===== src/rtl/apb_slave_regs16_pkg.sv =====
// rtl/apb_slave_regs16_pkg.sv - shared types, constants and decode helper for the APB register completer
package apb_slave_pkg16;

    typedef enum logic {
        IDLE,
        ACCESS
    } state_t;

    localparam int ADDR_LSB16 = 2;
    localparam int MAX_WAIT16 = 15;

    // Misaligned, beyond the bank, or a write aimed at the read-only status word.
    function automatic logic decode_err16(
        input logic [1:0] byte_off,
        input logic       out_of_range,
        input logic       is_write,
        input logic [3:0] idx,
        input logic [3:0] ro_idx
    );
        return (byte_off != 2'b00) || out_of_range || (is_write && (idx == ro_idx));
    endfunction

endpackage


===== src/rtl/apb_slave_regs16_if.sv =====
// rtl/apb_slave_regs16_if.sv - APB bus signals seen by one completer select line
interface apb_slave_regs16_if #(
    parameter int PADDR_WIDTH16  = 32,
    parameter int PWDATA_WIDTH16 = 32,
    parameter int PRDATA_WIDTH16 = 32
);
    logic [PADDR_WIDTH16-1:0]  paddr16;
    logic                      prwd16;
    logic [PWDATA_WIDTH16-1:0] pwdata16;
    logic                      penable16;
    logic                      psel16;
    logic [PRDATA_WIDTH16-1:0] prdata16;
    logic                      pslverr16;
    logic                      pready16;

    modport master (
        output paddr16, prwd16, pwdata16, penable16, psel16,
        input  prdata16, pslverr16, pready16
    );

    modport slave (
        input  paddr16, prwd16, pwdata16, penable16, psel16,
        output prdata16, pslverr16, pready16
    );
endinterface


===== src/rtl/apb_slave_regs16.sv =====
// rtl/apb_slave_regs16.sv - APB completer with a word-addressed register bank and configurable wait states
module apb_slave_regs16
    import apb_slave_pkg16::*;
#(
    parameter int PADDR_WIDTH16  = 32,
    parameter int PWDATA_WIDTH16 = 32,
    parameter int PRDATA_WIDTH16 = 32,
    parameter int NUM_REGS16     = 8,
    parameter int WAIT_STATES16  = 0
) (
    input  logic                                     pclock16,
    input  logic                                     preset16,
    apb_slave_regs16_if.slave                        bus,
    input  logic [PRDATA_WIDTH16-1:0]                status_in16,
    output logic [(NUM_REGS16-1)*PWDATA_WIDTH16-1:0] regs_out16
);

    localparam int                     NUM_RW     = NUM_REGS16 - 1;
    localparam logic [3:0]             RO_IDX     = 4'(NUM_REGS16 - 1);
    localparam logic [3:0]             WAIT_LOAD  = 4'(WAIT_STATES16);
    localparam logic [PADDR_WIDTH16-1:0] ADDR_LIMIT = PADDR_WIDTH16'(NUM_REGS16 * 4);

    if (PRDATA_WIDTH16 != PWDATA_WIDTH16) begin : g_bad_width
        $error("PRDATA_WIDTH16 must equal PWDATA_WIDTH16");
    end
    if (WAIT_STATES16 < 0 || WAIT_STATES16 > MAX_WAIT16) begin : g_bad_wait
        $error("WAIT_STATES16 out of range");
    end
    if (NUM_REGS16 < 2 || NUM_REGS16 > 16) begin : g_bad_regs
        $error("NUM_REGS16 out of range");
    end

    state_t                    state_q, state_d;
    logic [3:0]                cnt_q, cnt_d;
    logic [3:0]                idx_q;
    logic                      write_q;
    logic                      err_q;
    logic                      load;
    logic                      commit;
    logic                      ready;
    logic [PWDATA_WIDTH16-1:0] regs_q [NUM_RW];
    logic [PWDATA_WIDTH16-1:0] rd_word;
    logic [3:0]                dec_idx;
    logic                      dec_err;

    assign dec_idx = bus.paddr16[ADDR_LSB16 +: 4];
    assign dec_err = decode_err16(bus.paddr16[1:0], bus.paddr16 >= ADDR_LIMIT,
                                  bus.prwd16, dec_idx, RO_IDX);

    always_ff @(posedge pclock16 or negedge preset16) begin
        if (!preset16) begin
            state_q <= IDLE;
            cnt_q   <= '0;
            idx_q   <= '0;
            write_q <= 1'b0;
            err_q   <= 1'b0;
            for (int i = 0; i < NUM_RW; i++) regs_q[i] <= '0;
        end else begin
            state_q <= state_d;
            cnt_q   <= cnt_d;
            if (load) begin
                idx_q   <= dec_idx;
                write_q <= bus.prwd16;
                err_q   <= dec_err;
            end
            for (int i = 0; i < NUM_RW; i++) begin
                if (commit && idx_q == 4'(i)) regs_q[i] <= bus.pwdata16;
            end
        end
    end

    // Losing psel mid-access is an abort: no commit, no response.
    always_comb begin
        state_d = state_q;
        cnt_d   = cnt_q;
        load    = 1'b0;
        commit  = 1'b0;
        case (state_q)
            IDLE: begin
                if (bus.psel16 && !bus.penable16) begin
                    state_d = ACCESS;
                    cnt_d   = WAIT_LOAD;
                    load    = 1'b1;
                end
            end
            ACCESS: begin
                if (!bus.psel16) begin
                    state_d = IDLE;
                end else if (bus.penable16) begin
                    if (cnt_q != 4'd0) begin
                        cnt_d = cnt_q - 4'd1;
                    end else begin
                        state_d = IDLE;
                        commit  = write_q && !err_q;
                    end
                end
            end
            default: state_d = IDLE;
        endcase
    end

    always_comb begin
        rd_word = '0;
        if (idx_q == RO_IDX) begin
            rd_word = status_in16;
        end else begin
            for (int i = 0; i < NUM_RW; i++) begin
                if (idx_q == 4'(i)) rd_word = regs_q[i];
            end
        end
    end

    assign ready         = (state_q == ACCESS) && (cnt_q == 4'd0);
    assign bus.pready16  = ready;
    assign bus.pslverr16 = ready && err_q;
    assign bus.prdata16  = (ready && !write_q && !err_q) ? rd_word : '0;

    always_comb begin
        regs_out16 = '0;
        for (int i = 0; i < NUM_RW; i++) begin
            regs_out16[i*PWDATA_WIDTH16 +: PWDATA_WIDTH16] = regs_q[i];
        end
    end

endmodule


===== src/flat_wrapper.sv =====
// flat-port wrapper written by rule: the top's interface ports become plain ports
module apb_slave_regs16_flat import apb_slave_pkg16::*;
#(
    parameter int PADDR_WIDTH16  = 32,
    parameter int PWDATA_WIDTH16 = 32,
    parameter int PRDATA_WIDTH16 = 32,
    parameter int NUM_REGS16     = 8,
    parameter int WAIT_STATES16  = 0
)
  (pclock16, preset16, status_in16, regs_out16, bus_paddr16, bus_prwd16, bus_pwdata16, bus_penable16, bus_psel16, bus_prdata16, bus_pslverr16, bus_pready16);
  apb_slave_regs16_if #(.PADDR_WIDTH16(PADDR_WIDTH16), .PWDATA_WIDTH16(PWDATA_WIDTH16), .PRDATA_WIDTH16(PRDATA_WIDTH16)) bus_i ();
  input  logic pclock16;
  input  logic preset16;
  input  logic [PRDATA_WIDTH16-1:0] status_in16;
  output logic [(NUM_REGS16-1)*PWDATA_WIDTH16-1:0] regs_out16;
  input wire logic [$bits(bus_i.paddr16)-1:0] bus_paddr16;
  input wire logic [$bits(bus_i.prwd16)-1:0] bus_prwd16;
  input wire logic [$bits(bus_i.pwdata16)-1:0] bus_pwdata16;
  input wire logic [$bits(bus_i.penable16)-1:0] bus_penable16;
  input wire logic [$bits(bus_i.psel16)-1:0] bus_psel16;
  output wire logic [$bits(bus_i.prdata16)-1:0] bus_prdata16;
  output wire logic [$bits(bus_i.pslverr16)-1:0] bus_pslverr16;
  output wire logic [$bits(bus_i.pready16)-1:0] bus_pready16;
  assign bus_i.paddr16 = bus_paddr16;
  assign bus_i.prwd16 = bus_prwd16;
  assign bus_i.pwdata16 = bus_pwdata16;
  assign bus_i.penable16 = bus_penable16;
  assign bus_i.psel16 = bus_psel16;
  assign bus_prdata16 = bus_i.prdata16;
  assign bus_pslverr16 = bus_i.pslverr16;
  assign bus_pready16 = bus_i.pready16;
  apb_slave_regs16 #(.PADDR_WIDTH16(PADDR_WIDTH16), .PWDATA_WIDTH16(PWDATA_WIDTH16), .PRDATA_WIDTH16(PRDATA_WIDTH16), .NUM_REGS16(NUM_REGS16), .WAIT_STATES16(WAIT_STATES16)) u_core (.pclock16(pclock16), .preset16(preset16), .bus(bus_i), .status_in16(status_in16), .regs_out16(regs_out16));
endmodule

===== config.mk =====
export PLATFORM = ihp-sg13g2
export DESIGN_NAME = apb_slave_regs16_flat
export DESIGN_NICKNAME = d
export VERILOG_FILES = /design/src/rtl/apb_slave_regs16_pkg.sv /design/src/rtl/apb_slave_regs16_if.sv /design/src/rtl/apb_slave_regs16.sv /design/src/flat_wrapper.sv
export SDC_FILE = /design/constraint.sdc
export NUM_CORES = 1
export LEC_CHECK = 0
export BUFFER_PORTS_ARGS = -buffer_cell sg13g2_buf_4
export CELL_PAD_IN_SITES_DETAIL_PLACEMENT = 1
export CELL_PAD_IN_SITES_GLOBAL_PLACEMENT = 1
export CORE_MARGIN = 18
export CORE_UTILIZATION = 40
export DETAILED_ROUTE_END_ITERATION = 10
export PLACE_DENSITY = 0.8
export SLEW_MARGIN = 20
export SYNTH_ARGS = -nofsm -noshare
export SYNTH_HDL_FRONTEND = slang
export SYNTH_SLANG_ARGS = --single-unit

===== constraint.sdc =====
create_clock -name pclock16 -period 3.7 [get_ports pclock16]
set_input_delay 0.37 -clock pclock16 [delete_from_list [all_inputs] [get_ports pclock16]]
set_output_delay 0.37 -clock pclock16 [all_outputs]
set_load 0.005 [all_outputs]

==> impl_metrics.csv, run 1 <==
group,metric,value,unit
timing,clock-skew-final,0.00760,ns
global_route,track_usage,10.8,%
global_route,grt_pass1_wl,91.4,mm
routing,vias_per_cell,6.25,
job,drv_cap,0,
routing,drtIter0Drc,611,
timing,post-route-period-util,66.0,%
worst_hold_path,hold_path.class,"input pin to register",
timing,hold_viol_final,0,
yosys,syn_nets,1333,
placed_design,numPortBuffers,358,
worst_setup_path,cpMaxStageDelayCell,"dfrbpq_1",
timing,min_period,2.44,ns
yosys,syn_area,22400,um2
floorplanning,nWellTaps,0,
timing,report.final.slew_viol_count,0,
yosys,synth_cells,1232,
worst_setup_path,startpoint_type,"register",
finish,fin_area,28900,um2
yosys,ys_ff_latch,235,
routing,first_pass_iters,5,
clocking,cts.sinks,235,
timing,finalSetupViolations,0,
routing,wl_per_cell,37.4,um
global_route,grt_max_degree,9,
timing,drv_fanout,0,
floorplanning,ios,359,
floorplanning,die_width,272,um
floorplanning,fp-row-count,62,
timing,setup_tns,0,ns
yosys,ys_types,28,
global_route,antenna_found_initial,0,
clocking,clk_latency,0.29,ns
worst_setup_path,crit_top_cell,"buf_1",
worst_setup_path,max_stage_delay,0.22,ns
clocking,cts_max_level,3,
clocking,cts_buffers,39,
clocking,cts_root_buf,"buf_8",
worst_setup_path,path_class,"register to output pin",
floorplanning,start_util,40.4,%
floorplanning,core_area,55300,um2
yosys,synthTopCellsByArea,"dfrbpq_1 51%, mux2_1 19%, nor3_1 9.2%",
timing,slew_headroom,83.7,%
pwr,power,6.21,mW
worst_setup_path,endpoint_kind,"output pin",
worst_setup_path,crit_arrival,2.07,ns
outcome,run_status,"finished clean",
clocking,path_clk_slew,0.03,ns
timing,rsz0062_at_grt,"false",
routing,antenna_left,0,
timing,tightest_slew,0.410,ns
global_route,first_global_vias,11100,
finish,diodes,0,
yosys,syn_avg_cell_area,18.2,um2
pwr,peakVddDrop,2.75,mV
finish,drive_above_1_share,24.8,%
finish,area_growth_syn_to_layout,29.1,%
placed_design,dpl.hpwl,50.1,mm
yosys,synth_warnings,1,
finish,final_nets,1760,
clocking,cts_hold_buf,0,
routing,drc_errors,0,
routing,wl,62.1,mm
global_route,grt-ovfl-total,0,
routing,vias,10400,
yosys,synth_area_leader_cell,"dfrbpq_1",
yosys,seq_area_frac_synth,51.5,%
floorplanning,die_height,272,um
worst_setup_path,crit_fanout,8,
pwr,power_density,215,nW/um2
pwr,p_leak,1730,nW
clocking,cts.path.max_buffers,3,
placed_design,placed_area,27200,um2
worst_setup_path,cp_cell_sequence,"nand2b_1, buf_1, buf_1, buf_1, buf_1, buf_1, nor3_1, nor4_1, a21oi_1, buf_4",
worst_setup_path,required,3.33,ns
clocking,post-cts-setup-buffers,0,
yosys,yosysTopAreaCellShare,51.5,%
floorplanning,dieArea,74200,um2
timing,timing.fmax,0.409,GHz
clocking,tritoncts,"built",
placed_design,routabilityCongestion,0.612,
clocking,cts-resized-gates,0,
worst paths after layout:
kind | slack (ns) | startpoint | cells after the start | end
worst min register to register | 0.29 | u_core.cnt_q[3]$_DFFE_PN0P_ | 2 | u_core.cnt_q[3]$_DFFE_PN0P_
worst min-delay path | 0.28 | bus_prwd16 | 2 | u_core.write_q$_DFFE_PN0P_
min in group asynchronous | 0.30 | preset16 | 1 | u_core.regs_out16[32]$_DFFE_PN0P_
max in group asynchronous | 2.39 | preset16 | 5 | u_core.regs_out16[144]$_DFFE_PN0P_
worst max register to register | 1.68 | u_core.cnt_q[0]$_DFFE_PN0P_ | 6 | u_core.regs_out16[20]$_DFFE_PN0P_
worst max-delay path | 1.26 | u_core.idx_q[3]$_DFFE_PN0P_ | 10 | bus_prdata16[17]
report_power, final:
group | internal (mW) | switching (mW)
Clock | 1.47 | 0.753
Combinational | 0.150 | 0.348
Sequential | 3.47 | 0.0176
Total | 5.09 | 1.12
Yosys cell counts (all sizes together):
cell,count
a21o,1
a21oi,35
a22oi,2
and2,36
and3,1
and4,1
buf,119
dfrbpq,235
inv,233
mux2,229
nand2,8
nand2b,6
nand3,3
nand3b,1
nand4,3
nor2,9
nor3,226
nor4,73
o21ai,7
or2,3
or4,1
critical path, delay by kind of cell, from the launching register on:
family          cells  cell delay, ns
compound gates      1            0.11
buf+inv             6            1.02
flops               1            0.22
simple gates        3            0.44
routing by layer:
layer / global-route usage [%] / vias to the layer above / wire, um
Metal1: - / 5147 / -
Metal3: 17.7 / 254 / 28700
Metal5: 0 / - / 12
Metal2: 25.8 / 4971 / 31500
Metal4: 0.486 / 2 / 1940
cells by family (layout without fill, tap and decap cells):
| family | after synthesis | in the layout | share of synthesized area, % |
|---|---|---|---|
| AOI/OAI and AO/OA | 45 | 45 | 1.86 |
| DFF | 235 | 235 | 51.5 |
| buffers and inverters | 352 | 780 | 12.3 |
| muxes | 229 | 229 | 18.6 |
| and+or+nand+nor | 371 | 371 | 15.8 |
cell type report:
type                            instances  area, um2
Inverter                              233       1270
Clock buffer                           42       1710
Fill cell                            3552      26500
Sequential cell                       235      11500
Multi-Input combinational cell        645       8110
Timing Repair Buffer                  505       6270
stage by stage:
| step | worst slack (ns) | util (%) | cells | hold slack, ns |
|---|---|---|---|---|
| 2_1_floorplan | 2.36 | - | 1232 | 0.266 |
| 3_3_place_gp | 1.63 | 49.1 | 1618 | 0.281 |
| 3_5_place_dp | 1.54 | 49.1 | 1618 | 0.289 |
| 4_1_cts | 1.21 | 52.2 | 1660 | 0.256 |
| 5_1_grt | 1.04 | 52.2 | 1660 | 0.250 |
| 6_report | 1.26 | 52.2 | 1660 | 0.282 |
registers in the layout, indices dropped and copies added (netlist names):
name               count
u_core.regs_out16    224
u_core.cnt_q           4
u_core.idx_q           4
u_core.err_q           1
u_core.state_q         1
u_core.write_q         1
cell usage in the layout (no fill, tap or decap), drive strengths merged:
master  count
nand4       3
nand2       8
nand3b      1
a21o        1
or2         3
and3        1
nor4       73
nand2b      6
nor2        9
nand3       3
o21ai       7
and2       36
dfrbpq    235
buf       547
and4        1
inv       233
a22oi       2
mux2      229
or4         1
a21oi      35
nor3      226
Power figures use the tool's default switching activity.
==> run 2, diff against run 1 <==
==> constraint.sdc (replaced) <==
create_clock -name pclock16 -period 2.4 [get_ports pclock16]
set_input_delay 0.24 -clock pclock16 [delete_from_list [all_inputs] [get_ports pclock16]]
set_output_delay 0.24 -clock pclock16 [all_outputs]
set_load 0.005 [all_outputs]
==> run 2 against run 1 <==
Via count up 2.1%. Setup slack worse by 0.97 ns. Clock power is 55% higher. Critical path depth decreased by 2. Highest routed layer is now Metal4. Critical endpoint is now bus_prdata16[18]. Critical path type unchanged. Wire length increased by 3.2%. Largest cell class unchanged. Core utilization grew 0.49 points. Sequential power increased by 54%.
==> impl_metrics.csv, run 2 (synthesis results as in run 1) <==
group,metric,value,unit
finish,final_nets,1787,
routing,drtIter0Drc,641,
clocking,post-cts-setup-buffers,0,
global_route,grt_pass1_wl,93.9,mm
clocking,cts_max_level,3,
global_route,antenna_found_initial,0,
routing,wl_per_cell,38.0,um
worst_setup_path,max_stage_delay,0.26,ns
finish,fill_cells,3578,
timing,finalSetupViolations,0,
timing,rsz0062_at_grt,"false",
timing,hold_viol_final,0,
floorplanning,ios,359,
finish,drive_above_1_share,25.4,%
routing,first_pass_iters,5,
worst_setup_path,crit_family,"buffers and inverters",
clocking,cts.sinks,235,
timing,min_period,2.11,ns
clocking,cts_buffers,39,
timing,post-route-period-util,88.0,%
finish,largest_reg_flops,224,
global_route,first_global_vias,11300,
clocking,cts-resized-gates,0,
global_route,grt-ovfl-total,0,
finish,mostFrequentLayoutCells,"363 x buf_4, 235 x dfrbpq_1, 233 x inv_1, 229 x mux2_1, 226 x nor3_1",
clocking,cts_root_buf,"buf_8",
clocking,tritoncts,"built",
routing,drc_errors,0,
placed_design,dpl.hpwl,51.3,mm
floorplanning,nWellTaps,0,
timing,hold_slack,0.141,ns
worst_setup_path,crit_fanout,7,
routing,vias,10600,
floorplanning,die_width,272,um
finish,final_common_cell,"buf_4",
worst_hold_path,hold_path.class,"input pin to register",
clocking,cts_hold_buf,0,
global_route,track_usage,11.1,%
routing,antenna_left,0,
pwr,power,9.64,mW
worst_setup_path,required,2.16,ns
timing,clock-skew-final,0.0123,ns
clocking,path_clk_slew,0.03,ns
timing,timing.fmax,0.474,GHz
floorplanning,start_util,40.4,%
floorplanning,dieArea,74200,um2
placed_design,routabilityCongestion,0.610,
finish,diodes,0,
worst_setup_path,startpoint_type,"register",
outcome,run_status,"finished clean",
finish,area_growth_syn_to_layout,30.3,%
timing,setup_tns,0,ns
routing,vias_per_cell,6.28,
job,drv_cap,0,
worst_setup_path,cpMaxStageDelayCell,"nor4_2",
worst_setup_path,cp_cell_sequence,"nor4_2, and2_1, nand3_1, buf_1, buf_2, buf_1, a21oi_1, buf_4",
floorplanning,fp-row-count,62,
worst_setup_path,r2r_cells,6,
worst_setup_path,path_buf_inv,4,
pwr,power_density,331,nW/um2
timing,slew_headroom,83.3,%
timing,tightest_slew,0.418,ns
floorplanning,core_area,55300,um2
worst_setup_path,crit_cells,8,
worst_setup_path,crit_top_cell,"buf_1",
worst_setup_path,crit_arrival,1.87,ns
pwr,peakVddDrop,3.53,mV
worst_setup_path,path_class,"register to output pin",
clocking,clk_latency,0.30,ns
timing,report.final.slew_viol_count,0,
routing,wl,64.1,mm
placed_design,numPortBuffers,358,
clocking,cts.path.max_buffers,3,
pwr,p_leak,1700,nW
worst_setup_path,endpoint_kind,"output pin",
floorplanning,die_height,272,um
timing,drv_fanout,0,
global_route,grt_max_degree,9,
worst_hold_path,hold_depth,2,
-- run 2: cell type report --
class                      count  area (um2)  share of cell area, %
clock buffer                  42        1710                   5.87
timing repair buffer         532        6540                   22.4
multi-input combinational    645        8110                   27.8
inverter                     233        1270                   4.35
sequential                   235       11500                   39.5
-- run 2: path summary, 6_finish.rpt --
check / slack (ns) / to / from
worst min register to register: 0.30 / u_core.cnt_q[3]$_DFFE_PN0P_ / u_core.cnt_q[3]$_DFFE_PN0P_
worst max-delay path: 0.29 / bus_prdata16[18] / u_core.cnt_q[0]$_DFFE_PN0P_
max in group asynchronous: 1.39 / u_core.regs_out16[207]$_DFFE_PN0P_ / preset16
worst min-delay path: 0.14 / u_core.write_q$_DFFE_PN0P_ / bus_prwd16
min in group asynchronous: 0.17 / u_core.write_q$_DFFE_PN0P_ / preset16
worst max register to register: 0.56 / u_core.regs_out16[12]$_DFFE_PN0P_ / u_core.cnt_q[0]$_DFFE_PN0P_
-- run 2: stage by stage --
stage	std cells	setup WS (ns)	utilization, %	instance area [um2]
2_1_floorplan	1232	1.14	-	22400
3_3_place_gp	1645	0.680	49.6	27400
3_5_place_dp	1645	0.584	49.6	27400
4_1_cts	1687	0.262	52.6	29100
5_1_grt	1687	0.116	52.6	29100
6_report	1687	0.289	52.6	29100
-- run 2: layer usage --
metal   vias to the layer above  GRT usage, %  wire length [um]
Metal1                     5215             -                 -
Metal2                     5121          26.5             32000
Metal3                      258          18.4             29800
Metal4                        0         0.411              2350
Metal5                        -             0                 0
-- run 2: power breakdown --
group | switching [mW] | internal [mW]
sequential | 0.0258 | 5.34
clock | 1.18 | 2.27
combinational | 0.562 | 0.257
total | 1.77 | 7.87
==> run 3, diff against run 2 <==
==> constraint.sdc (replaced) <==
create_clock -name pclock16 -period 2.13 [get_ports pclock16]
set_input_delay 0.213 -clock pclock16 [delete_from_list [all_inputs] [get_ports pclock16]]
set_output_delay 0.213 -clock pclock16 [all_outputs]
set_load 0.1 [all_outputs]
==> run 3 against run 2 <==
Core utilization increased by 0.30 points. Highest routed layer is now Metal5. Clock skew is 0.00064 ns higher. Via count decreased by 0.66%. Combinational power up 23%. First-iteration DRC count shrank 4.4%. Register-to-register slack worse by 0.07 ns. Sequential power is 13% higher. Critical endpoint is now bus_prdata16[23]. Total power up 14%.
==> impl_metrics.csv, run 3 (synthesis results as in run 1) <==
group,metric,value,unit
outcome,run_status,"finished clean",
timing,setup_tns,0,ns
global_route,grt_max_degree,9,
finish,mostFrequentLayoutCells,"362 x buf_4, 235 x dfrbpq_1, 233 x inv_1, 229 x mux2_1, 226 x nor3_1",
clocking,cts.sinks,235,
global_route,grt-ovfl-total,0,
job,drv_cap,0,
clocking,path_clk_slew,0.02,ns
pwr,peakVddDrop,5.83,mV
floorplanning,ios,359,
global_route,track_usage,11.3,%
pwr,p_leak,1700,nW
clocking,tritoncts,"built",
placed_design,dpl.hpwl,52.1,mm
pwr,p_int,8.91,mW
timing,rsz0062_at_grt,"false",
routing,drc_errors,0,
clocking,cts_buffers,39,
pwr,power_density,374,nW/um2
clocking,cts_root_buf,"buf_8",
routing,drtIter0Drc,613,
global_route,first_global_vias,11300,
floorplanning,die_width,272,um
timing,timing.fmax,0.499,GHz
floorplanning,fp-row-count,62,
timing,report.final.slew_viol_count,0,
floorplanning,core_area,55300,um2
worst_hold_path,hold_depth,2,
finish,post_layout_nonfiller_instances,1686,
worst_setup_path,regToRegStartpoint,"u_core.state_q$_DFF_PN0_",
routing,vias_per_cell,6.24,
routing,first_pass_iters,5,
worst_setup_path,crit_arrival,1.79,ns
worst_setup_path,crit_fanout,7,
global_route,grt_pass1_wl,94.6,mm
finish,final_nets,1786,
timing,clock-skew-final,0.0130,ns
worst_setup_path,required,1.92,ns
routing,vias,10500,
global_route,antenna_found_initial,0,
worst_setup_path,startpoint_type,"register",
routing,antenna_left,0,
worst_hold_path,hold_path.class,"input pin to register",
finish,area_growth_syn_to_layout,31.0,%
routing,wl,65.0,mm
worst_setup_path,r2r-end,"u_core.regs_out16[77]$_DFFE_PN0P_",
pwr,p_clk_share,35.6,%
timing,hold_viol_final,0,
timing,drv_fanout,0,
worst_setup_path,r2r_cells,5,
placed_design,routabilityCongestion,0.618,
pwr,pwr-share-comb,9.2,%
floorplanning,nWellTaps,0,
timing,tightest_slew,0.365,ns
finish,drive_above_1_share,26.6,%
pwr,seq_power_share,55.2,%
worst_hold_path,hold-path-endpoint,"u_core.write_q$_DFFE_PN0P_",
worst_setup_path,reg2reg_slack,0.49,ns
finish,largest_reg_flops,224,
pwr,p_sw,2.06,mW
worst_setup_path,path_class,"register to output pin",
timing,finalSetupViolations,0,
finish,diodes,0,
worst_setup_path,endpoint_kind,"output pin",
floorplanning,die_height,272,um
timing,slew_headroom,85.5,%
finish,final_common_cell,"buf_4",
routing,wl_per_cell,38.5,um
timing,post-route-period-util,94.1,%
finish,finalCoreUtilization,52.9,%
worst_hold_path,holdCritStartpoint,"bus_prwd16",
floorplanning,start_util,40.4,%
placed_design,dp_cells,1642,
clocking,clk_latency,0.30,ns
pwr,p_sw_share,18.8,%
floorplanning,dieArea,74200,um2
placed_design,numPortBuffers,358,
clocking,cts.path.max_buffers,3,
clocking,cts_hold_buf,0,
clocking,cts_max_level,3,
timing,min_period,2.00,ns
[run 3: cell count changes in the layout (fill, tap and decap cells not counted)]
cell,previous run,this run
buf_4,363,362
buf_8,10,20
buf_1,155,135
buf_2,13,23
[run 3: cell type report]
cell class	instances	area [um2]
clock buffer	42	1710
fill	3543	26000
inverter	233	1270
multi-input combinational	645	8110
sequential	235	11500
timing repair buffer	531	6700
[run 3: routing by layer]
metal	vias to the layer above	track usage, %	routed length (um)
Metal1	5202	-	-
Metal2	5060	27.0	33000
Metal3	258	18.5	30000
Metal4	4	0.492	1990
Metal5	-	0	39
[run 3: worst max path at each step]
| stage | start | endpoint | slack, ns | cells past startpoint |
|---|---|---|---|---|
| 2_1_floorplan | u_core.cnt_q[0]$_DFFE_PN0P_ | bus_prdata16[10] | 0.04 | 7 |
| 3_3_place_gp | u_core.idx_q[0]$_DFFE_PN0P_ | bus_prdata16[14] | 0.47 | 7 |
| 3_5_place_dp | u_core.cnt_q[0]$_DFFE_PN0P_ | bus_prdata16[13] | 0.35 | 7 |
| 4_1_cts | u_core.cnt_q[0]$_DFFE_PN0P_ | bus_prdata16[13] | 0.003 | 7 |
| 5_1_grt | u_core.idx_q[3]$_DFFE_PN0P_ | bus_prdata16[24] | 0.001 | 8 |
| 6_report | u_core.idx_q[3]$_DFFE_PN0P_ | bus_prdata16[23] | 0.13 | 8 |
[run 3: what timing repair did]
action / in CTS / in global routing
gates resized for setup: 0 / 4
endpoints found under the setup margin: 0 / 18
setup buffers: 0 / 2
[run 3: critical path, stage by stage (launching register included)]
cell	delay, ns
dfrbpq_1	0.21
nand2b_1	0.18
buf_2	0.15
buf_1	0.16
buf_1	0.19
nor3_1	0.08
nor4_1	0.22
a21oi_1	0.14
buf_4	0.17
[run 3: power by group through the flow]
stage,combinational (mW),clock [mW],sequential (mW)
after floorplan,0.523,0,6.09
after global placement,0.957,0,6.10
after detailed placement,0.987,0,6.10
after CTS,0.996,3.92,6.05
after global routing,1.10,4.09,6.05
final,1.01,3.90,6.05
[run 3: through the flow]
| step | power (mW) | cell area (um2) | setup WS [ns] | hold slack, ns |
|---|---|---|---|---|
| after global placement | 7.05 | 27600 | 0.469 | 0.285 |
| after detailed placement | 7.09 | 27600 | 0.346 | 0.290 |
| final | 11.0 | 29300 | 0.127 | 0.117 |
| after floorplan | 6.61 | 22400 | 0.0379 | 0.266 |
| after global routing | 11.2 | 29300 | 0.00135 | 0.0799 |
| after CTS | 11.0 | 29300 | 0.00331 | 0.0869 |
